The PDK used here is IHP SG13G2 with a modified .lib file: the timing, capacitance and power values were changed, while the .lef, .gds and wire RC files are unchanged. All results below are for the modified .lib, and differ from what the original PDK gives.

--- src/rtl/branch_target_pipe_pkg.sv ---
// Shared definitions for the EX-stage branch target pipeline: mode encodings
// and default datapath widths.
package branch_target_pipe_pkg;

    localparam int DATA_W_DEF = 32;
    localparam int IMM_W_DEF  = 16;
    localparam int JIDX_W_DEF = 26;
    localparam int SHIFT_DEF  = 2;

    typedef enum logic [1:0] {
        MODE_BRANCH = 2'b00,
        MODE_JUMP   = 2'b01,
        MODE_SEQ    = 2'b10,
        MODE_RSVD   = 2'b11
    } mode_e;

endpackage

--- src/rtl/branch_target_pipe_stage_reg.sv ---
// One pipeline register holding {valid, target, wrap}. It has stall, flush
// and asynchronous active-low reset. Flush takes priority over stall.
module branch_target_pipe_stage_reg #(
    parameter int DATA_W = 32
) (
    input  logic              clk,
    input  logic              rst_n,
    input  logic              stall,
    input  logic              flush,
    input  logic              valid_in,
    input  logic [DATA_W-1:0] target_in,
    input  logic              wrap_in,
    output logic              valid_out,
    output logic [DATA_W-1:0] target_out,
    output logic              wrap_out
);

    logic              valid_q,  valid_d;
    logic [DATA_W-1:0] target_q, target_d;
    logic              wrap_q,   wrap_d;

    // Next state: flush kills the valid bit, stall holds, otherwise capture.
    always_comb begin
        valid_d  = valid_q;
        target_d = target_q;
        wrap_d   = wrap_q;
        if (flush) begin
            valid_d = 1'b0;
        end else if (!stall) begin
            valid_d  = valid_in;
            target_d = target_in;
            wrap_d   = wrap_in;
        end
    end

    // State register with asynchronous clear.
    always_ff @(posedge clk or negedge rst_n) begin
        if (!rst_n) begin
            valid_q  <= 1'b0;
            target_q <= '0;
            wrap_q   <= 1'b0;
        end else begin
            valid_q  <= valid_d;
            target_q <= target_d;
            wrap_q   <= wrap_d;
        end
    end

    assign valid_out  = valid_q;
    assign target_out = target_q;
    assign wrap_out   = wrap_q;

endmodule

--- src/rtl/branch_target_pipe.sv ---
// Pipelined next-fetch target generator. It handles PC-relative branches,
// pseudo-direct jumps and sequential flow. Stage-0 arithmetic is
// combinational. It feeds STAGES registers, and the outputs come straight
// from the last of those registers.
module branch_target_pipe
    import branch_target_pipe_pkg::*;
#(
    parameter int DATA_W = DATA_W_DEF,
    parameter int IMM_W  = IMM_W_DEF,
    parameter int JIDX_W = JIDX_W_DEF,
    parameter int SHIFT  = SHIFT_DEF,
    parameter int STAGES = 1
) (
    input  logic              clk,
    input  logic              rst_n,
    input  logic              in_valid,
    input  logic [1:0]        mode_in,
    input  logic [DATA_W-1:0] pc_in,
    input  logic [IMM_W-1:0]  imm_in,
    input  logic [JIDX_W-1:0] jidx_in,
    input  logic              stall,
    input  logic              flush,
    output logic              out_valid,
    output logic [DATA_W-1:0] target,
    output logic              wrap
);

    // PC bits above the jump field survive a pseudo-direct jump.
    localparam logic [DATA_W-1:0] HI_MASK = {DATA_W{1'b1}} << (JIDX_W + SHIFT);

    if (STAGES < 1 || STAGES > 4) begin : g_bad_stages
        $error("branch_target_pipe: STAGES must be in 1..4");
    end

    logic [DATA_W-1:0] offset;
    logic [DATA_W-1:0] jfield;
    logic [DATA_W:0]   sum;
    logic [DATA_W-1:0] s0_target;
    logic              s0_wrap;

    // Stage-0 target selection and branch wrap detection.
    always_comb begin
        offset    = DATA_W'($signed(imm_in)) << SHIFT;
        jfield    = DATA_W'(jidx_in) << SHIFT;
        sum       = {1'b0, pc_in} + {1'b0, offset};
        s0_target = pc_in;
        s0_wrap   = 1'b0;
        case (mode_e'(mode_in))
            MODE_BRANCH: begin
                s0_target = sum[DATA_W-1:0];
                // A negative offset wraps when the result lands above pc_in.
                // A non-negative offset wraps when the add carries out.
                s0_wrap   = imm_in[IMM_W-1] ? (sum[DATA_W-1:0] > pc_in) : sum[DATA_W];
            end
            MODE_JUMP: begin
                s0_target = (pc_in & HI_MASK) | jfield;
            end
            default: begin
                s0_target = pc_in;
            end
        endcase
    end

    logic [STAGES:0]   v_chain;
    logic [STAGES:0]   w_chain;
    logic [DATA_W-1:0] t_chain [STAGES+1];

    assign v_chain[0] = in_valid;
    assign t_chain[0] = s0_target;
    assign w_chain[0] = s0_wrap;

    for (genvar i = 0; i < STAGES; i++) begin : g_stage
        branch_target_pipe_stage_reg #(
            .DATA_W (DATA_W)
        ) u_reg (
            .clk        (clk),
            .rst_n      (rst_n),
            .stall      (stall),
            .flush      (flush),
            .valid_in   (v_chain[i]),
            .target_in  (t_chain[i]),
            .wrap_in    (w_chain[i]),
            .valid_out  (v_chain[i+1]),
            .target_out (t_chain[i+1]),
            .wrap_out   (w_chain[i+1])
        );
    end

    assign out_valid = v_chain[STAGES];
    assign target    = t_chain[STAGES];
    assign wrap      = w_chain[STAGES];

endmodule

--- config.mk ---
export PLATFORM = ihp-sg13g2
export DESIGN_NAME = branch_target_pipe
export DESIGN_NICKNAME = d
export VERILOG_FILES = /design/src/rtl/branch_target_pipe_pkg.sv /design/src/rtl/branch_target_pipe_stage_reg.sv /design/src/rtl/branch_target_pipe.sv
export SDC_FILE = /design/constraint.sdc
export NUM_CORES = 1
export LEC_CHECK = 0
export ABC_CLOCK_PERIOD_IN_PS = 1300
export BUFFER_PORTS_ARGS = -buffer_cell sg13g2_buf_2
export CORE_UTILIZATION = 49
export DETAILED_ROUTE_END_ITERATION = 10
export LIB_FILES = /design/modified/sg13g2_stdcell_typ_1p20V_25C.lib
export PLACE_DENSITY = 0.79
export SYNTH_ARGS = -nofsm -noshare
export SYNTH_HDL_FRONTEND = slang
export SYNTH_SLANG_ARGS = --single-unit
--- constraint.sdc ---
create_clock -name clk -period 1.3 [get_ports clk]
set_clock_uncertainty 0.2 [all_clocks]
set_input_delay 0 -clock clk [delete_from_list [all_inputs] [get_ports clk]]
set_output_delay 0 -clock clk [all_outputs]
set_load 0.02 [all_outputs]
--- ihp-sg13g2_excerpts/config.mk ---
# From ihp-sg13g2/config.mk (excerpt)
# The design's config.mk overrides what is set with ?=.
export DONT_USE_CELLS += \
sg13g2_lgcp_1 \
sg13g2_sighold \
sg13g2_slgcp_1 \
sg13g2_dfrbp_2
export CORE_MARGIN ?= 17.5
export PLACE_DENSITY ?= 0.65
export MIN_ROUTING_LAYER    ?= Metal2
export MAX_ROUTING_LAYER    ?= Metal5
--- ihp-sg13g2_excerpts/tech.lef ---
# From ihp-sg13g2/lef/sg13g2_tech.lef (excerpt)
LAYER Metal1
  TYPE ROUTING ;
  DIRECTION HORIZONTAL ;
  PITCH 0.42 ;
  WIDTH 0.16 ;
END Metal1
LAYER Metal2
  TYPE ROUTING ;
  DIRECTION VERTICAL ;
  PITCH 0.48 ;
  WIDTH 0.20 ;
END Metal2
LAYER Metal3
  TYPE ROUTING ;
  DIRECTION HORIZONTAL ;
  PITCH 0.42 ;
  WIDTH 0.20 ;
END Metal3
LAYER Metal4
  TYPE ROUTING ;
  DIRECTION VERTICAL ;
  PITCH 0.48 ;
  WIDTH 0.20 ;
END Metal4
LAYER Metal5
  TYPE ROUTING ;
  DIRECTION HORIZONTAL ;
  PITCH 0.42 ;
  WIDTH 0.20 ;
END Metal5
# From ihp-sg13g2/lef/sg13g2_stdcell.lef (excerpt)
SITE CoreSite
  CLASS CORE ;
  SIZE 0.48 BY 3.78 ;
END CoreSite
--- ihp-sg13g2_excerpts/setRC.tcl ---
# From ihp-sg13g2/setRC.tcl (excerpt)
# Resistance in kohm and capacitance in pF, per um of wire. Final timing uses extracted values instead.
set_layer_rc -layer Metal2 -resistance 2.53519E-03 -capacitance 1.69121E-04
set_layer_rc -layer Metal3 -resistance 1.54329E-03 -capacitance 1.82832E-04
set_layer_rc -layer Metal4 -resistance 6.31424E-04 -capacitance 1.66454E-04
set_layer_rc -layer Metal5 -resistance 6.84051E-04 -capacitance 8.57431E-05
set_wire_rc -signal -resistance 2.07259E-03 -capacitance 1.73072E-04
set_wire_rc -clock -resistance 2.48603E-03 -capacitance 1.44812E-04
--- ihp-sg13g2_excerpts/modified/cells.lib ---
/* modified .lib (not the original values) */
/* An excerpt, not the whole library; the values are the modified ones that the flow read. Cells:
   for some kinds of gate, the type with the most total area after synthesis (run 1). It also covers
   part of the worst setup path after synthesis (run 1). Some of that path's arcs have their delay
   table, with only the index points near the path's slews and loads. Where several tables fit an
   arc's edges, the slowest sets its delay; tables that set no delay on this path are left out.
   Further tables are examples, with their first few index points only. Everything else is left out.
   */
/* /design/modified/sg13g2_stdcell_typ_1p20V_25C.lib (modified) */
library (sg13g2_stdcell_typ_1p20V_25C) {
  delay_model : table_lookup;
  capacitive_load_unit (1,pf);
  leakage_power_unit : "1pW";
  time_unit : "1ns";
  voltage_unit : "1V";
  nom_voltage : 1.2;
  power_lut_template (POWER_7x7ds1) {
    variable_1 : input_transition_time;
    variable_2 : total_output_net_capacitance;
  }
  lu_table_template (TIMING_DELAY_7x7ds1) {
    variable_1 : input_net_transition;
    variable_2 : total_output_net_capacitance;
  }
  power_lut_template (passive_POWER_7x1ds1) {
    variable_1 : input_transition_time;
  }
  cell (sg13g2_a21oi_1) {
    area : 9.072;
    cell_leakage_power : 54.949;
    pin (Y) {
      direction : "output";
      function : "!((A1*A2)+B1)";
      timing () {
        related_pin : "A1";
        timing_sense : negative_unate;
        timing_type : combinational;
        cell_rise (TIMING_DELAY_7x7ds1) {
          index_1 ("0.0186, 0.0966, 0.174");
          index_2 ("0.001, 0.0234, 0.039");
          values ( \
            "0.0398737, 0.151898, 0.228426", \
            "0.0617506, 0.179488, 0.256376", \
            "0.0737261, 0.202684, 0.280551" \
          );
        }
      }
    }
    pin (A1) {
      direction : "input";
      capacitance : 0.00289336;
    }
    pin (A2) {
      direction : "input";
      capacitance : 0.00292751;
    }
    pin (B1) {
      direction : "input";
      capacitance : 0.00276316;
    }
  }
  cell (sg13g2_and2_1) {
    area : 9.072;
    cell_leakage_power : 48.1635;
    pin (X) {
      direction : "output";
      function : "(A*B)";
    }
    pin (A) {
      direction : "input";
      capacitance : 0.0022883;
    }
    pin (B) {
      direction : "input";
      capacitance : 0.00228251;
    }
  }
  cell (sg13g2_and3_1) {
    area : 12.7008;
    pin (X) {
      direction : "output";
      function : "(A*B*C)";
      timing () {
        related_pin : "C";
        timing_sense : positive_unate;
        timing_type : combinational;
        cell_rise (TIMING_DELAY_7x7ds1) {
          index_1 ("0.0186, 0.0966");
          index_2 ("0.001, 0.0234");
          values ( \
            "0.0988474, 0.171191", \
            "0.12672, 0.199691" \
          );
        }
      }
    }
    pin (A) {
      direction : "input";
      capacitance : 0.00228215;
    }
    pin (B) {
      direction : "input";
      capacitance : 0.00226297;
    }
    pin (C) {
      direction : "input";
      capacitance : 0.00227023;
    }
  }
  cell (sg13g2_buf_4) {
    area : 14.5152;
    pin (X) {
      direction : "output";
      function : "A";
      timing () {
        related_pin : "A";
        timing_sense : positive_unate;
        timing_type : combinational;
        cell_fall (TIMING_DELAY_7x7ds1) {
          index_1 ("0.0186, 0.0966");
          index_2 ("0.001, 0.0936, 0.156");
          values ( \
            "0.0393401, 0.079787, 0.102097", \
            "0.0629024, 0.103985, 0.126394" \
          );
        }
      }
    }
    pin (A) {
      direction : "input";
      capacitance : 0.00366513;
    }
  }
  cell (sg13g2_buf_8) {
    area : 23.5872;
    cell_leakage_power : 325.564;
    pin (X) {
      direction : "output";
      function : "A";
    }
    pin (A) {
      direction : "input";
      capacitance : 0.00848012;
    }
  }
  cell (sg13g2_dfrbpq_1) {
    area : 48.9888;
    cell_leakage_power : 209.312;
    pin (Q) {
      direction : "output";
      function : "IQ";
      timing () {
        related_pin : "CLK";
        timing_sense : non_unate;
        timing_type : rising_edge;
        cell_rise (TIMING_DELAY_7x7ds1) {
          index_1 ("0.0186, 0.0966, 0.174");
          index_2 ("0.001, 0.0234");
          values ( \
            "0.0890978, 0.126287", \
            "0.110513, 0.14803", \
            "0.125145, 0.162593" \
          );
        }
      }
    }
    pin (CLK) {
      direction : "input";
      capacitance : 0.0026035;
      internal_power () {
        rise_power (passive_POWER_7x1ds1) {
          index_1 ("0.0186, 0.0966, 0.174");
          values ( \
            "0.0141399, 0.0136454, 0.0136792" \
          );
        }
      }
    }
    pin (D) {
      direction : "input";
      capacitance : 0.00133444;
    }
    pin (RESET_B) {
      direction : "input";
      capacitance : 0.00478146;
    }
    ff (IQ,IQN) {
      clear : "RESET_B'";
      clocked_on : "CLK";
      next_state : "D";
    }
  }
  cell (sg13g2_inv_1) {
    area : 5.4432;
    cell_leakage_power : 25.8313;
    pin (Y) {
      direction : "output";
      function : "!(A)";
      timing () {
        related_pin : "A";
        timing_sense : negative_unate;
        timing_type : combinational;
        cell_rise (TIMING_DELAY_7x7ds1) {
          index_1 ("0.0186, 0.0966, 0.174");
          index_2 ("0.001, 0.0234");
          values ( \
            "0.0185082, 0.0764072", \
            "0.0358501, 0.114641", \
            "0.0445134, 0.144927" \
          );
        }
      }
    }
    pin (A) {
      direction : "input";
      capacitance : 0.0029248;
    }
  }
  cell (sg13g2_mux2_1) {
    area : 18.144;
    cell_leakage_power : 103.462;
    pin (X) {
      direction : "output";
      function : "(!S*A0)+(S*A1)";
      timing () {
        related_pin : "S";
        timing_sense : negative_unate;
        timing_type : combinational;
        when : "(A0 * !A1)";
        cell_fall (TIMING_DELAY_7x7ds1) {
          index_1 ("0.0186, 0.0966");
          index_2 ("0.001, 0.0234");
          values ( \
            "0.0831642, 0.12281", \
            "0.103195, 0.142798" \
          );
        }
      }
      internal_power () {
        related_pin : "S";
        rise_power (POWER_7x7ds1) {
          index_1 ("0.0186, 0.0966, 0.174");
          index_2 ("0.001, 0.0234, 0.039");
          values ( \
            "0.00998445, 0.0104031, 0.0104334", \
            "0.00988397, 0.0102814, 0.0103456", \
            "0.00984965, 0.0101692, 0.010237" \
          );
        }
      }
    }
    pin (A0) {
      direction : "input";
      capacitance : 0.00205761;
    }
    pin (A1) {
      direction : "input";
      capacitance : 0.00213461;
    }
    pin (S) {
      direction : "input";
      capacitance : 0.00373723;
    }
  }
  cell (sg13g2_nand2_1) {
    area : 7.2576;
    cell_leakage_power : 43.0602;
    pin (Y) {
      direction : "output";
      function : "!(A*B)";
    }
    pin (A) {
      direction : "input";
      capacitance : 0.00303023;
    }
    pin (B) {
      direction : "input";
      capacitance : 0.00312703;
    }
  }
  cell (sg13g2_nand2b_2) {
    area : 14.5152;
    pin (Y) {
      direction : "output";
      function : "!(!A_N*B)";
      timing () {
        related_pin : "A_N";
        timing_sense : positive_unate;
        timing_type : combinational;
        cell_fall (TIMING_DELAY_7x7ds1) {
          index_1 ("0.0186, 0.0966");
          index_2 ("0.001, 0.0468");
          values ( \
            "0.0715816, 0.159998", \
            "0.104029, 0.192636" \
          );
        }
      }
    }
    pin (A_N) {
      direction : "input";
      capacitance : 0.00230966;
    }
    pin (B) {
      direction : "input";
      capacitance : 0.00589644;
    }
  }
  cell (sg13g2_nor2_1) {
    area : 7.2576;
    cell_leakage_power : 62.1926;
    pin (Y) {
      direction : "output";
      function : "!(A+B)";
    }
    pin (A) {
      direction : "input";
      capacitance : 0.00231092;
    }
    pin (B) {
      direction : "input";
      capacitance : 0.00221849;
    }
  }
  cell (sg13g2_nor3_2) {
    area : 16.3296;
    pin (Y) {
      direction : "output";
      function : "!(A+B+C)";
      timing () {
        related_pin : "C";
        timing_sense : negative_unate;
        timing_type : combinational;
        cell_rise (TIMING_DELAY_7x7ds1) {
          index_1 ("0.0186, 0.0966");
          index_2 ("0.001, 0.0468");
          values ( \
            "0.0277787, 0.152116", \
            "0.0417164, 0.169703" \
          );
        }
      }
    }
    pin (A) {
      direction : "input";
      capacitance : 0.00437736;
    }
    pin (B) {
      direction : "input";
      capacitance : 0.00437137;
    }
    pin (C) {
      direction : "input";
      capacitance : 0.00423461;
    }
  }
  cell (sg13g2_o21ai_1) {
    area : 9.072;
    cell_leakage_power : 49.3896;
    pin (Y) {
      direction : "output";
      function : "!((A1+A2)*B1)";
      timing () {
        related_pin : "B1";
        timing_sense : negative_unate;
        timing_type : combinational;
        when : "(!A1 * A2)";
        cell_rise (TIMING_DELAY_7x7ds1) {
          index_1 ("0.0186, 0.0966, 0.174");
          index_2 ("0.001, 0.0234, 0.039");
          values ( \
            "0.0246386, 0.0976312, 0.146782", \
            "0.0469925, 0.138421, 0.18864", \
            "0.0587616, 0.172443, 0.226776" \
          );
        }
      }
      internal_power () {
        related_pin : "B1";
        rise_power (POWER_7x7ds1) {
          index_1 ("0.0186, 0.0966");
          index_2 ("0.001, 0.0234");
          values ( \
            "0.00246838, 0.00321691", \
            "0.00224484, 0.0028729" \
          );
        }
      }
    }
    pin (A1) {
      direction : "input";
      capacitance : 0.0032704;
    }
    pin (A2) {
      direction : "input";
      capacitance : 0.00324038;
    }
    pin (B1) {
      direction : "input";
      capacitance : 0.00311334;
    }
  }
  cell (sg13g2_or2_1) {
    area : 9.072;
    cell_leakage_power : 48.2559;
    pin (X) {
      direction : "output";
      function : "(A+B)";
    }
    pin (A) {
      direction : "input";
      capacitance : 0.00182687;
    }
    pin (B) {
      direction : "input";
      capacitance : 0.00169987;
    }
  }
  cell (sg13g2_or4_1) {
    area : 14.5152;
    pin (X) {
      direction : "output";
      function : "(A+B+C+D)";
      timing () {
        related_pin : "C";
        timing_sense : positive_unate;
        timing_type : combinational;
        cell_fall (TIMING_DELAY_7x7ds1) {
          index_1 ("0.0186, 0.0966");
          index_2 ("0.001, 0.0234");
          values ( \
            "0.151277, 0.230118", \
            "0.174597, 0.25402" \
          );
        }
      }
    }
    pin (A) {
      direction : "input";
      capacitance : 0.00191501;
    }
    pin (B) {
      direction : "input";
      capacitance : 0.00184789;
    }
    pin (C) {
      direction : "input";
      capacitance : 0.00182365;
    }
    pin (D) {
      direction : "input";
      capacitance : 0.00176289;
    }
  }
  cell (sg13g2_xnor2_1) {
    area : 14.5152;
    cell_leakage_power : 120.756;
    pin (Y) {
      direction : "output";
      function : "!(A^B)";
      timing () {
        related_pin : "A";
        timing_sense : non_unate;
        timing_type : combinational;
        cell_rise (TIMING_DELAY_7x7ds1) {
          index_1 ("0.0186, 0.0966");
          index_2 ("0.001, 0.0234, 0.039");
          values ( \
            "0.0435169, 0.149132, 0.221078", \
            "0.0655502, 0.174866, 0.247103" \
          );
        }
      }
    }
    pin (A) {
      direction : "input";
      capacitance : 0.00427256;
    }
    pin (B) {
      direction : "input";
      capacitance : 0.00386712;
    }
  }
}
# results with the modified .lib
## Word level (Yosys, flattened, before mapping)

Cells that the tools add are included.

- Bits in registers: 34
- Bits of input ports: 81
- Output and inout bits: 34
- Logic and storage cells: 17

- Add/subtract/negate cells: 1
- Order comparisons: 1
- Equal/unequal tests: 2
- Mux-type cells: 5
- Bitwise operators: 3
- Reduce and logical (&&, ||, !) cells: 2

Operators by type and width:

| kind | number |
|---|---|
| 32-bit case mux with 2 select lines | 1 |
| 32-bit by 32-bit adder with 33-bit output | 1 |
| 32-bit > comparator | 1 |
| 32-bit by 28-bit bitwise OR with 32-bit output | 1 |
| 1-bit two-way mux | 4 |
| 2-bit by 1-bit equality test with 1-bit output (second input constant) | 1 |
| 2-bit logical NOT | 1 |
| 2-bit by 1-bit != test with 1-bit output (second input constant) | 1 |
| 1-bit NOT | 2 |
| 2-bit AND reduction | 1 |

## Longest topological paths before layout

Gate-level depths: netlist (run 1).

- Depth after elaboration: 4
- Depth in mapped cells: 12
- Depth with buffers taken out: 9

## Cells and area by module

A second synthesis (run 1) with hierarchy kept.

- Cells, all modules: 435
- Area total of the unflattened synthesis: 5994.4 sq um

By module, submodules not included:

| module | instances | cells each | area an instance (sq um) | seq. area each (sq um) |
|---|---|---|---|---|
| branch_target_pipe | 1 | 360 | 3528.6 | 0.0 |
| branch_target_pipe_stage_reg | 1 | 75 | 2465.8 | 1665.6 |

## Worst setup path after synthesis (run 1)

OpenSTA, ideal clock, no wires.

- Kind: input port to flip-flop
- From: in pc_in[17]
- To: reg g_stage[0].u_reg.target_q[31]
- Setup time: 0.071 ns
- Arrival time: 1.000 ns
- Data required time: 1.029 ns
- Setup slack: 0.029 ns
- Cell stages on the path: 11
- Path buffers: 2
- Cell sequence: or4_1 > buf_4 > or4_1 > buf_4 > or4_1 > nand2b_2 > nor3_2 > and3_1 > mux2_1 > mux2_1 > o21ai_1

- Longest elaborated chain between the ends: 2

RTL lines:

| item | line | source |
|---|---|---|
| start, declared | branch_target_pipe.sv:18 | `input logic [DATA_W-1:0] pc_in,` |
| 32-bit by 32-bit adder with 33-bit output | branch_target_pipe.sv:45 | `sum = {1'b0, pc_in} + {1'b0, offset};` |
| 32-bit case mux with 2 select lines | branch_target_pipe.sv:48 | `case (mode_e'(mode_in))` |
| end signal, assigned | branch_target_pipe_stage_reg.sv:44 | `target_q <= target_d;` |
| end, declared | branch_target_pipe_stage_reg.sv:19 | `logic [DATA_W-1:0] target_q, target_d;` |

No other way between the ends.
A chain may end at the register's enable or synchronous reset.

## Worst setup path in the final report (run 1)

- From: in pc_in[3]
- To: reg g_stage[0].u_reg.target_q[27]

Same word-level chain as after synthesis.

## Use of the excerpt's cells after synthesis (run 1)

Cells by type:

| cell | number | total area (sq um) |
|---|---|---|
| dfrbpq_1 | 34 | 1665.6 |
| o21ai_1 | 45 | 408.2 |
| mux2_1 | 21 | 381.0 |
| nor2_1 | 49 | 355.6 |
| a21oi_1 | 32 | 290.3 |
| nand2_1 | 38 | 275.8 |
| xnor2_1 | 17 | 246.8 |
| buf_8 | 7 | 165.1 |
| and2_1 | 14 | 127.0 |
| inv_1 | 21 | 114.3 |
| or2_1 | 12 | 108.9 |
| and3_1 | 6 | 76.2 |
| buf_4 | 3 | 43.5 |
| or4_1 | 3 | 43.5 |
| nor3_2 | 1 | 16.3 |
| nand2b_2 | 1 | 14.5 |
| other types (22) | 146 | 1635.7 |
| total | 450 | 5968.5 |

## Slew, load and delay along the worst setup path after synthesis (run 1)

OpenSTA, ideal clock, no wires.

- Kind: input port to flip-flop
- Input arrival: 0.0000 ns

Arcs:

| cell | pins | transitions | input slew (ns) | fanout | load capacitance (pF) | cell delay (ns) |
|---|---|---|---|---|---|---|
| or4_1 | A -> X | fall -> fall | 0.0000 | 1 | 0.0035 | 0.1727 |
| buf_4 | A -> X | fall -> fall | 0.0398 | 4 | 0.0081 | 0.0488 |
| or4_1 | C -> X | fall -> fall | 0.0140 | 1 | 0.0035 | 0.1587 |
| buf_4 | A -> X | fall -> fall | 0.0398 | 4 | 0.0080 | 0.0488 |
| or4_1 | D -> X | fall -> fall | 0.0140 | 2 | 0.0043 | 0.1383 |
| nand2b_2 | A_N -> Y | fall -> fall | 0.0421 | 3 | 0.0084 | 0.0957 |
| nor3_2 | C -> Y | fall -> rise | 0.0370 | 3 | 0.0088 | 0.0525 |
| and3_1 | C -> X | rise -> rise | 0.0560 | 1 | 0.0021 | 0.1158 |
| mux2_1 | A0 -> X | rise -> rise | 0.0279 | 1 | 0.0038 | 0.0543 |
| mux2_1 | S -> X | rise -> fall | 0.0214 | 1 | 0.0030 | 0.0875 |
| o21ai_1 | B1 -> Y | fall -> rise | 0.0212 | 1 | 0.0013 | 0.0265 |

- Arrival time: 0.9995 ns
- Data required time: 1.0289 ns
- Setup slack: 0.0294 ns

# results with the modified .lib
==> results.sh, run 1 <==
export IMPL_die_h_um=145
export IMPL_worstPathArrival_ns=1.20
export IMPL_dr_total_vias=4666
export IMPL_overflow=0
export IMPL_cap_violations=0
export IMPL_final_core_util=0.791
export IMPL_worstPathRequired_ns=1.17
export IMPL_ys_warn_count=1
export IMPL_rr_endpoint="g_stage[0].u_reg.target_out[27]$_DFFE_PN0P_"
export IMPL_clock_path_buffers=2
export IMPL_finalNonFillerCells=733
export IMPL_crit_path_end_kind="flop"
export IMPL_whs_endpoint="g_stage[0].u_reg.target_out[7]$_DFFE_PN0P_"
export IMPL_r2r_start="g_stage[0].u_reg.target_out[27]$_DFFE_PN0P_"
export IMPL_io_buffers=114
export IMPL_top_layer="Metal5"
export IMPL_start_util=0.513
export IMPL_routed_wl_mm=20.0
export IMPL_synth_top_area_cell="dfrbpq_1"
export IMPL_clock_fmax_mhz=749
export IMPL_syn_nets=531
export IMPL_setup_violations_final=4
export IMPL_die_area_um2=21100
export IMPL_synth_most_common_cell="nor2_1"
export IMPL_cts_buffers_inserted=9
export IMPL_synth_top_cell_area_share=0.279
export IMPL_worst_hold_slack_ns=-0.0302
export IMPL_place_gp_congestion=0.562
export IMPL_min_from="mode_in[0]"
export IMPL_power_density_nw_per_um2=448
export IMPL_synthDistinctLibCells=38
export IMPL_ant_nets=0
export IMPL_hpwl_mm=12.4
export IMPL_reg2reg_depth=3
export IMPL_fin_crit_ns=1.34
export IMPL_clock_sinks=34
export IMPL_grt_pass1_wl_mm=28.4
export IMPL_metal2_length_mm=9.90
export IMPL_slew_headroom=0.923
export IMPL_grt_usage=0.117
export IMPL_grt_pass1_vias=4297
export IMPL_finalCritPeriodShare=1.03
export IMPL_tap_cells=0
export IMPL_synthFlopType="dfrbpq_1"
export IMPL_setup_ws_ns=-0.0354
export IMPL_core_area_um2=11600
export IMPL_layout_drive_gt1_share=0.217
export IMPL_grt_max_degree=9
export IMPL_placed_cells=589
export IMPL_wl_per_cell_um=27.3
export IMPL_critPathKind="input pin to flop"
export IMPL_first_pass_iters=4
export IMPL_drv_fanout=0
export IMPL_reg2reg_slack_ns=0.55
export IMPL_hold_viol_final=4
export IMPL_cp_max_fo=4
export IMPL_final_max_slew_violation_count=0
export IMPL_ys_ff_latch=34
export IMPL_clkTransAtPathRegs_ns=0.02
export IMPL_synthCells=450
export IMPL_total_power_uw=4120
export IMPL_cts_tree="done"
export IMPL_die_w_um=145
export IMPL_vdd_drop_max_mv=6.62
export IMPL_pin_count=115
export IMPL_viasPerCell=6.37
export IMPL_drtIter0Drc=474
export IMPL_synthesis_area_um2=5970
export IMPL_antenna_found_initial=0
export IMPL_hold_class="input pin to flop"
export IMPL_violations="hold timing, setup timing"
export IMPL_clock_tree_root_cell="buf_4"
export IMPL_cts_max_level=3
export IMPL_status="complete, but fails checks"
export IMPL_dp_slack_ns=-0.0273
export IMPL_rows=28
export IMPL_tightest_slew_ns=0.194
export IMPL_seq_area_frac_synth=0.279
export IMPL_hold_depth=4
export IMPL_nets=810
export IMPL_drcViolationCount=0
export IMPL_avgSynthCellArea_um2=13.3
export IMPL_syn_to_final_growth_pct=54.1
export IMPL_synth_common_cells="nor2_1, o21ai_1, nand2_1"
export IMPL_rsz0062_at_grt="yes"
export IMPL_start_kind="input pin"
export IMPL_synth_area_leaders="dfrbpq_1, o21ai_1, mux2_1"
export IMPL_dr_wl_metal3_mm=7.80
export IMPL_metal4_wirelength_mm=2.26
export IMPL_diodes=0
export IMPL_insertion_delay_ns=0.13
export IMPL_p_leak_uw=0.117
-- per-stage QoR --
stage,setup TNS (ns),cell area (um^2)
finish,-0.0709,9200
global placement,-0.00208,7000
detailed placement,-0.0514,7000
floorplan,0,5970
CTS,0,8860
global route,-0.359,9200
-- cell type report --
| type | instances | area (um^2) |
|---|---|---|
| clock buffer | 15 | 185 |
| fill | 455 | 2430 |
| inverter | 22 | 122 |
| multi-input combinational | 360 | 3770 |
| sequential | 34 | 1670 |
| timing repair buffer | 302 | 3450 |
-- flip-flops by register name (all words and copies together), names as in the netlist --
register	cells
g_stage.u_reg.wrap_out	1
g_stage.u_reg.target_out	32
g_stage.u_reg.valid_out	1
-- cells by family after synthesis --
family | after synthesis | share of synthesized area
muxes | 21 | 0.0638
AOI/OAI and AO/OA | 118 | 0.200
DFF | 34 | 0.279
xor gates and xnor gates | 30 | 0.0730
buffers and inverters | 56 | 0.0979
and+or+nand+nor | 191 | 0.286
-- cell usage in the layout, fill, tap and decap left out, drive strengths merged, types with 4 or more instances in the layout --
cell type	netlist	layout
or2	13	13
nor2	51	51
and3	6	6
and4	4	4
nand4	5	5
inv	22	22
and2	14	14
xor2	13	13
buf	34	209
dlygate4sd3	0	105
or3	4	4
nand2	39	39
a21o	7	7
a22oi	24	24
nor4	9	9
a21oi	33	33
nand2b	6	6
o21ai	45	45
nor3	14	14
xnor2	17	17
dfrbpq	34	34
nand3	15	15
a221oi	9	9
nor2b	5	5
mux2	21	21
-- how the worst max path moves through the flow --
stage / startpoint / endpoint / slack (ns)
floorplan: pc_in[17] / g_stage[0].u_reg.target_out[31]$_DFFE_PN0P_ / 0.03
global placement: pc_in[17] / g_stage[0].u_reg.target_out[30]$_DFFE_PN0P_ / -0.002
global route: pc_in[3] / g_stage[0].u_reg.target_out[6]$_DFFE_PN0P_ / -0.11
CTS: pc_in[3] / g_stage[0].u_reg.target_out[10]$_DFFE_PN0P_ / 0.002
detailed placement: pc_in[17] / g_stage[0].u_reg.target_out[30]$_DFFE_PN0P_ / -0.03
finish: pc_in[3] / g_stage[0].u_reg.target_out[27]$_DFFE_PN0P_ / -0.04
-- worst max-delay path, stage by stage --
cell and delay (ns):
buf_2 0.05, a22oi_1 0.07, o21ai_1 0.10, buf_2 0.07, nand3_1 0.12, a21oi_2 0.14
nor4_1 0.06, nor4_2 0.09, mux2_1 0.11, xnor2_1 0.09, a21oi_2 0.07, dlygate4sd3_1 0.23
-- routing by layer --
layer / track usage / vias to the layer above
Metal5: 0 / -
Metal4: 0.00785 / 8
Metal3: 0.166 / 376
Metal2: 0.313 / 2115
Metal1: - / 2167
-- power by group --
| group | internal (uW) | total (uW) | switching (uW) |
|---|---|---|---|
| registers | 2050 | 2100 | 55.9 |
| clock network | 429 | 713 | 283 |
| logic | 747 | 1310 | 560 |
-- timing repair --
item,CTS,global route
hold endpoints to repair,68,6
resized for setup,0,23
hold buffers,103,14
endpoints found under the setup margin,0,16
setup buffers,0,21
(Power assumes the default switching activity.)
==> run 2, diff against run 1 <==
Settings changed: ABC_CLOCK_PERIOD_IN_PS 1300 to 1400, CORE_UTILIZATION 49 to 54, PLACE_DENSITY 0.79 to 0.82.
Clock period 1.3 ns to 1.4 ns, I/O delays scaled along.
# results with the modified .lib
==> run 2 against run 1 <==
The flow finishes with violations (hold timing). Die area shrank 7.1%. Sequential power is 7% lower. Critical path depth fell by 2. Clock power fell by 8.6%. Register-to-register slack better by 0.07 ns. Worst hold slack better by 0.0038 ns. Non-clock buffer count fell by 37.
==> results.sh, run 2 (same netlist as run 1, synthesis figures left out) <==
export IMPL_drv_fanout=0
export IMPL_finalCritPeriodShare=0.978
export IMPL_viasPerCell=6.43
export IMPL_crit_path_end_kind="flop"
export IMPL_clock_sinks=34
export IMPL_dr_total_vias=4475
export IMPL_nets=773
export IMPL_rows=27
export IMPL_overflow=0
export IMPL_p_leak_uw=0.0977
export IMPL_insertion_delay_ns=0.13
export IMPL_clock_fmax_mhz=731
export IMPL_pin_count=115
export IMPL_antenna_found_initial=0
export IMPL_cts_max_level=3
export IMPL_critPathSlowestCell="dlygate4sd3_1"
export IMPL_metal4_wirelength_mm=2.00
export IMPL_first_pass_iters=4
export IMPL_cts_tree="done"
export IMPL_layout_drive_gt1_share=0.220
export IMPL_critPathKind="input pin to flop"
export IMPL_start_util=0.559
export IMPL_finalNonFillerCells=696
export IMPL_die_w_um=140
export IMPL_violations="hold timing"
export IMPL_drcViolationCount=0
export IMPL_min_from="pc_in[13]"
export IMPL_cts_buffers_inserted=9
export IMPL_worst_hold_slack_ns=-0.0264
export IMPL_final_max_slew_violation_count=0
export IMPL_clkTransAtPathRegs_ns=0.03
export IMPL_routed_wl_mm=18.8
export IMPL_cp_slowest_stage_delay_ns=0.24
export IMPL_worstPathArrival_ns=1.23
export IMPL_multiInputGateArea_um2=3750
export IMPL_tightest_slew_ns=0.239
export IMPL_clock_tree_root_cell="buf_4"
export IMPL_startpoint="pc_in[18]"
export IMPL_clock_path_buffers=2
export IMPL_grt_max_degree=9
export IMPL_layout_common_cells="buf_2, dlygate4sd3_1, nor2_1"
export IMPL_hold_class="input pin to flop"
export IMPL_diodes=0
export IMPL_start_kind="input pin"
export IMPL_r2r_start="g_stage[0].u_reg.target_out[16]$_DFFE_PN0P_"
export IMPL_fill_cells=404
export IMPL_vdd_drop_max_mv=8.39
export IMPL_hpwl_mm=11.6
export IMPL_hold_viol_final=1
export IMPL_io_buffers=114
export IMPL_syn_to_final_growth_pct=47.4
export IMPL_dr_wl_metal3_mm=7.18
export IMPL_place_gp_congestion=0.547
export IMPL_setup_violations_final=0
export IMPL_worstPathRequired_ns=1.26
export IMPL_slew_headroom=0.905
export IMPL_metal2_length_mm=9.54
export IMPL_layout_commonest_cell="buf_2"
export IMPL_crit_path_cell_trace="buf_2 -> or4_1 -> or4_1 -> or4_1 -> nand2b_2 -> nor3_1 -> mux2_1 -> mux2_1 -> dlygate4sd3_1 -> o21ai_1"
export IMPL_final_core_util=0.824
export IMPL_die_h_um=140
export IMPL_tap_cells=0
export IMPL_core_area_um2=10700
export IMPL_placed_cells=563
export IMPL_cp_max_fo=3
export IMPL_setup_tns_ns=0
export IMPL_ant_nets=0
export IMPL_fin_crit_ns=1.37
export IMPL_status="complete, but fails checks"
export IMPL_grt_pass1_wl_mm=28.2
export IMPL_drtIter0Drc=417
export IMPL_seqCellArea_um2=1670
export IMPL_cap_violations=0
export IMPL_grt_pass1_vias=4180
export IMPL_power_density_nw_per_um2=427
export IMPL_wl_per_cell_um=27.0
export IMPL_die_area_um2=19600
export IMPL_largest_reg_flops=32
export IMPL_cpMostUsedCell="or4_1"
export IMPL_grt_usage=0.125
## run 2: where the power goes
group	total [uW]	switching, uW	internal (uW)
Sequential	1950	50.2	1900
Clock	652	254	398
Combinational	1160	496	662
## run 2: worst paths after layout
kind / cells after the start / end / slack [ns]
min reg2reg: 2 / g_stage[0].u_reg.target_out[31]$_DFFE_PN0P_ / 0.01
max reg2reg: 3 / g_stage[0].u_reg.target_out[16]$_DFFE_PN0P_ / 0.62
max in group asynchronous: 4 / g_stage[0].u_reg.target_out[30]$_DFFE_PN0P_ / 0.62
max: 10 / g_stage[0].u_reg.target_out[29]$_DFFE_PN0P_ / 0.03
min in group asynchronous: 2 / g_stage[0].u_reg.target_out[18]$_DFFE_PN0P_ / 0.04
min: 5 / g_stage[0].u_reg.target_out[14]$_DFFE_PN0P_ / -0.03
## run 2: layer usage
layer   part of all wire  GRT usage  up-vias
Metal3              0.38      0.172      310
Metal5            0.0046          0        -
Metal1                 -          -     2092
Metal2              0.51      0.339     2065
Metal4              0.11     0.0121        8
## run 2: repair_timing
item | CTS | global route
setup endpoints to repair | 0 | 14
gates resized for setup | 0 | 17
hold endpoints to repair | 54 | 1
hold buffers | 102 | 3
setup buffers | 0 | 16
## run 2: critical path: cells and delay by family
kind                   cells  cell delay (ns)
and+or+nand+nor            5             0.76
buffers and inverters      2             0.28
muxes                      2             0.16
AOI/OAI and AO/OA          1             0.03
## run 2: through the flow
step / setup WS (ns) / total power [uW] / cell area (um^2)
after detailed placement: 0.0248 / 2740 / 6780
after floorplan: 0.129 / 2440 / 5970
after CTS: 0.0110 / 3680 / 8630
final: 0.0313 / 3760 / 8800
after global placement: 0.0664 / 2720 / 6780
after global routing: -0.0468 / 3900 / 8800
## run 2: layout make-up
type | count | share of cell area
Timing Repair Buffer | 265 | 0.349
Multi-Input combinational cell | 360 | 0.426
Inverter | 22 | 0.0140
Sequential cell | 34 | 0.189
Clock buffer | 15 | 0.0210
==> run 3, diff against run 2 <==
Settings changed: CORE_UTILIZATION 54 to 55, CTS_BUF_LIST set to sg13g2_buf_8, PLACE_DENSITY 0.82 to 0.84.
# results with the modified .lib
==> run 3 against run 2 <==
The run ends with setup timing unresolved. First-iteration DRC count rose by 32%. Global-route usage rose by 0.70 points. Clock power up 40%. Sequential power barely moved. Final area is 1.2% lower. Sequential share of layout area increased by 0.23 points. Utilization fell by 0.25 points. Fmax down 2.3%. Worst hold slack better by 0.031 ns. Non-clock buffer count down 11. Die area fell by 1.4%. Largest power group unchanged. Highest routed layer unchanged.
==> results.sh, run 3 (same netlist as run 1, synthesis figures left out) <==
export IMPL_dr_wl_metal3_mm=7.43
export IMPL_cts_tree="done"
export IMPL_first_pass_iters=5
export IMPL_finalNonFillerCells=685
export IMPL_metal2_length_mm=9.64
export IMPL_placed_cells=566
export IMPL_finalCritPeriodShare=1.00
export IMPL_syn_to_final_growth_pct=45.7
export IMPL_metal4_wirelength_mm=2.44
export IMPL_switching_share=0.213
export IMPL_drv_fanout=0
export IMPL_clkPwrFrac=0.226
export IMPL_total_power_uw=4040
export IMPL_power_density_nw_per_um2=464
export IMPL_seq_power_share=0.484
export IMPL_rsz0062_at_grt="yes"
export IMPL_postLayoutCellArea_um2=8690
export IMPL_tap_cells=0
export IMPL_worstPathArrival_ns=1.24
export IMPL_grt_pass1_vias=4167
export IMPL_grt_max_degree=9
export IMPL_p_int_uw=3180
export IMPL_cp_slowest_stage_delay_ns=0.25
export IMPL_layout_common_cells="buf_2, dlygate4sd3_1, nor2_1, buf_1, o21ai_1"
export IMPL_clock_sinks=34
export IMPL_cts_buffers_inserted=9
export IMPL_io_buffers=114
export IMPL_clock_tree_root_cell="buf_8"
export IMPL_tightest_slew_ns=0.235
export IMPL_dp_slack_ns=0.0647
export IMPL_wl_per_cell_um=28.5
export IMPL_routed_wl_mm=19.6
export IMPL_setup_ws_ns=-0.00154
export IMPL_status="complete, but fails checks"
export IMPL_start_kind="input pin"
export IMPL_start_util=0.564
export IMPL_worstPathRequired_ns=1.24
export IMPL_p_leak_uw=0.0994
export IMPL_final_max_slew_violation_count=0
export IMPL_fin_crit_ns=1.40
export IMPL_crit_path_end_kind="flop"
export IMPL_critPathSlowestCell="dlygate4sd3_1"
export IMPL_antenna_found_initial=0
export IMPL_vdd_drop_max_mv=8.53
export IMPL_drtIter0Drc=551
export IMPL_clock_path_buffers=2
export IMPL_setup_violations_final=1
export IMPL_cap_violations=0
export IMPL_insertion_delay_ns=0.10
export IMPL_drcViolationCount=0
export IMPL_clkTransAtPathRegs_ns=0.02
export IMPL_place_gp_congestion=0.549
export IMPL_grt_pass1_wl_mm=29.1
export IMPL_die_h_um=139
export IMPL_cpLargestDelayFamily="buffers and inverters"
export IMPL_clock_fmax_mhz=713
export IMPL_layout_commonest_cell="buf_2"
export IMPL_hold_viol_final=0
export IMPL_p_comb_frac=0.290
export IMPL_place_area_um2=6810
export IMPL_die_w_um=139
export IMPL_largest_reg_flops=32
export IMPL_violations="setup timing"
export IMPL_rows=27
export IMPL_diodes=0
export IMPL_ant_nets=0
export IMPL_critPathKind="input pin to flop"
export IMPL_cp_max_fo=3
export IMPL_die_area_um2=19400
export IMPL_viasPerCell=6.68
export IMPL_dr_total_vias=4578
export IMPL_slew_headroom=0.906
export IMPL_layout_drive_gt1_share=0.215
export IMPL_crit_buf_inv=4
export IMPL_grt_usage=0.132
export IMPL_pin_count=115
export IMPL_switchingPower_uw=859
export IMPL_hold_class="flop to flop"
export IMPL_cts_max_level=3
export IMPL_core_area_um2=10600
export IMPL_crit_path_cell_trace="buf_2 -> a22oi_1 -> o21ai_1 -> buf_2 -> and3_1 -> o21ai_1 -> buf_2 -> nand3b_1 -> and2_2 -> mux2_1 -> o21ai_1 -> nand3_1 -> dlygate4sd3_1"
export IMPL_hpwl_mm=11.6
export IMPL_overflow=0
export IMPL_nets=762
[run 3: cell types whose count changed in the layout (fill, tap and decap cells not counted), sizes merged]
cell | previous run | this run
dlygate4sd3 | 100 | 86
inv | 22 | 28
buf | 178 | 175
[run 3: timing repair]
action / CTS / global route
endpoints found under the setup margin: 0 / 17
resized for setup: 0 / 14
hold buffers: 89 / 0
setup buffers: 0 / 17
hold endpoints to repair: 50 / 0
[run 3: final cells by class]
| type | count | area (um^2) |
|---|---|---|
| clock buffers | 9 | 212 |
| fillers | 389 | 1890 |
| inverters | 22 | 122 |
| multi-input cells | 360 | 3780 |
| repair buffers | 254 | 2880 |
| clock inverters | 6 | 32.7 |
| flip-flops and latches | 34 | 1670 |
[run 3: tightest hold or removal path, stage by stage, from the launching register on]
cell,delay (ns)
dfrbpq_1,0.10
nand2_1,0.03
nand3_1,0.05
[run 3: metal layers]
layer   share of wire  up-vias  GRT usage
Metal1              -     2077          -
Metal3           0.38      399      0.174
Metal4           0.12        6     0.0125
Metal5         0.0019        -          0
Metal2           0.49     2096      0.370
[run 3: per-stage QoR]
| stage | setup TNS [ns] | hold WS [ns] | utilization |
|---|---|---|---|
| after floorplan | 0 | -0.165 | - |
| final | -0.00154 | 0.00453 | 0.822 |
| after global placement | 0 | -0.121 | 0.643 |
| after global routing | -0.0835 | 0.0224 | 0.822 |
| after detailed placement | 0 | -0.113 | 0.643 |
| after CTS | 0 | 0.00486 | 0.804 |
[run 3: power groups by stage]
stage | registers [uW] | clock network, uW | logic, uW
6_report | 1960 | 911 | 1170
2_1_floorplan | 2030 | 0 | 406
3_5_place_dp | 1960 | 0 | 787
3_3_place_gp | 1960 | 0 | 765
4_1_cts | 1950 | 901 | 1080
5_1_grt | 1970 | 959 | 1250
[run 3: path summary, 6_finish.rpt]
path | endpoint | from | cells after the start | slack [ns]
worst min register to register | g_stage[0].u_reg.target_out[30]$_DFFE_PN0P_ | g_stage[0].u_reg.target_out[30]$_DFFE_PN0P_ | 2 | 0.005
max in group asynchronous | g_stage[0].u_reg.target_out[18]$_DFFE_PN0P_ | rst_n | 4 | 0.65
worst max-delay path | g_stage[0].u_reg.target_out[13]$_DFFE_PN0P_ | imm_in[0] | 13 | -0.002
worst max register to register | g_stage[0].u_reg.target_out[14]$_DFFE_PN0P_ | g_stage[0].u_reg.target_out[14]$_DFFE_PN0P_ | 3 | 0.61
min in group asynchronous | g_stage[0].u_reg.target_out[25]$_DFFE_PN0P_ | rst_n | 2 | 0.06
worst min-delay path | g_stage[0].u_reg.target_out[30]$_DFFE_PN0P_ | g_stage[0].u_reg.target_out[30]$_DFFE_PN0P_ | 2 | 0.005
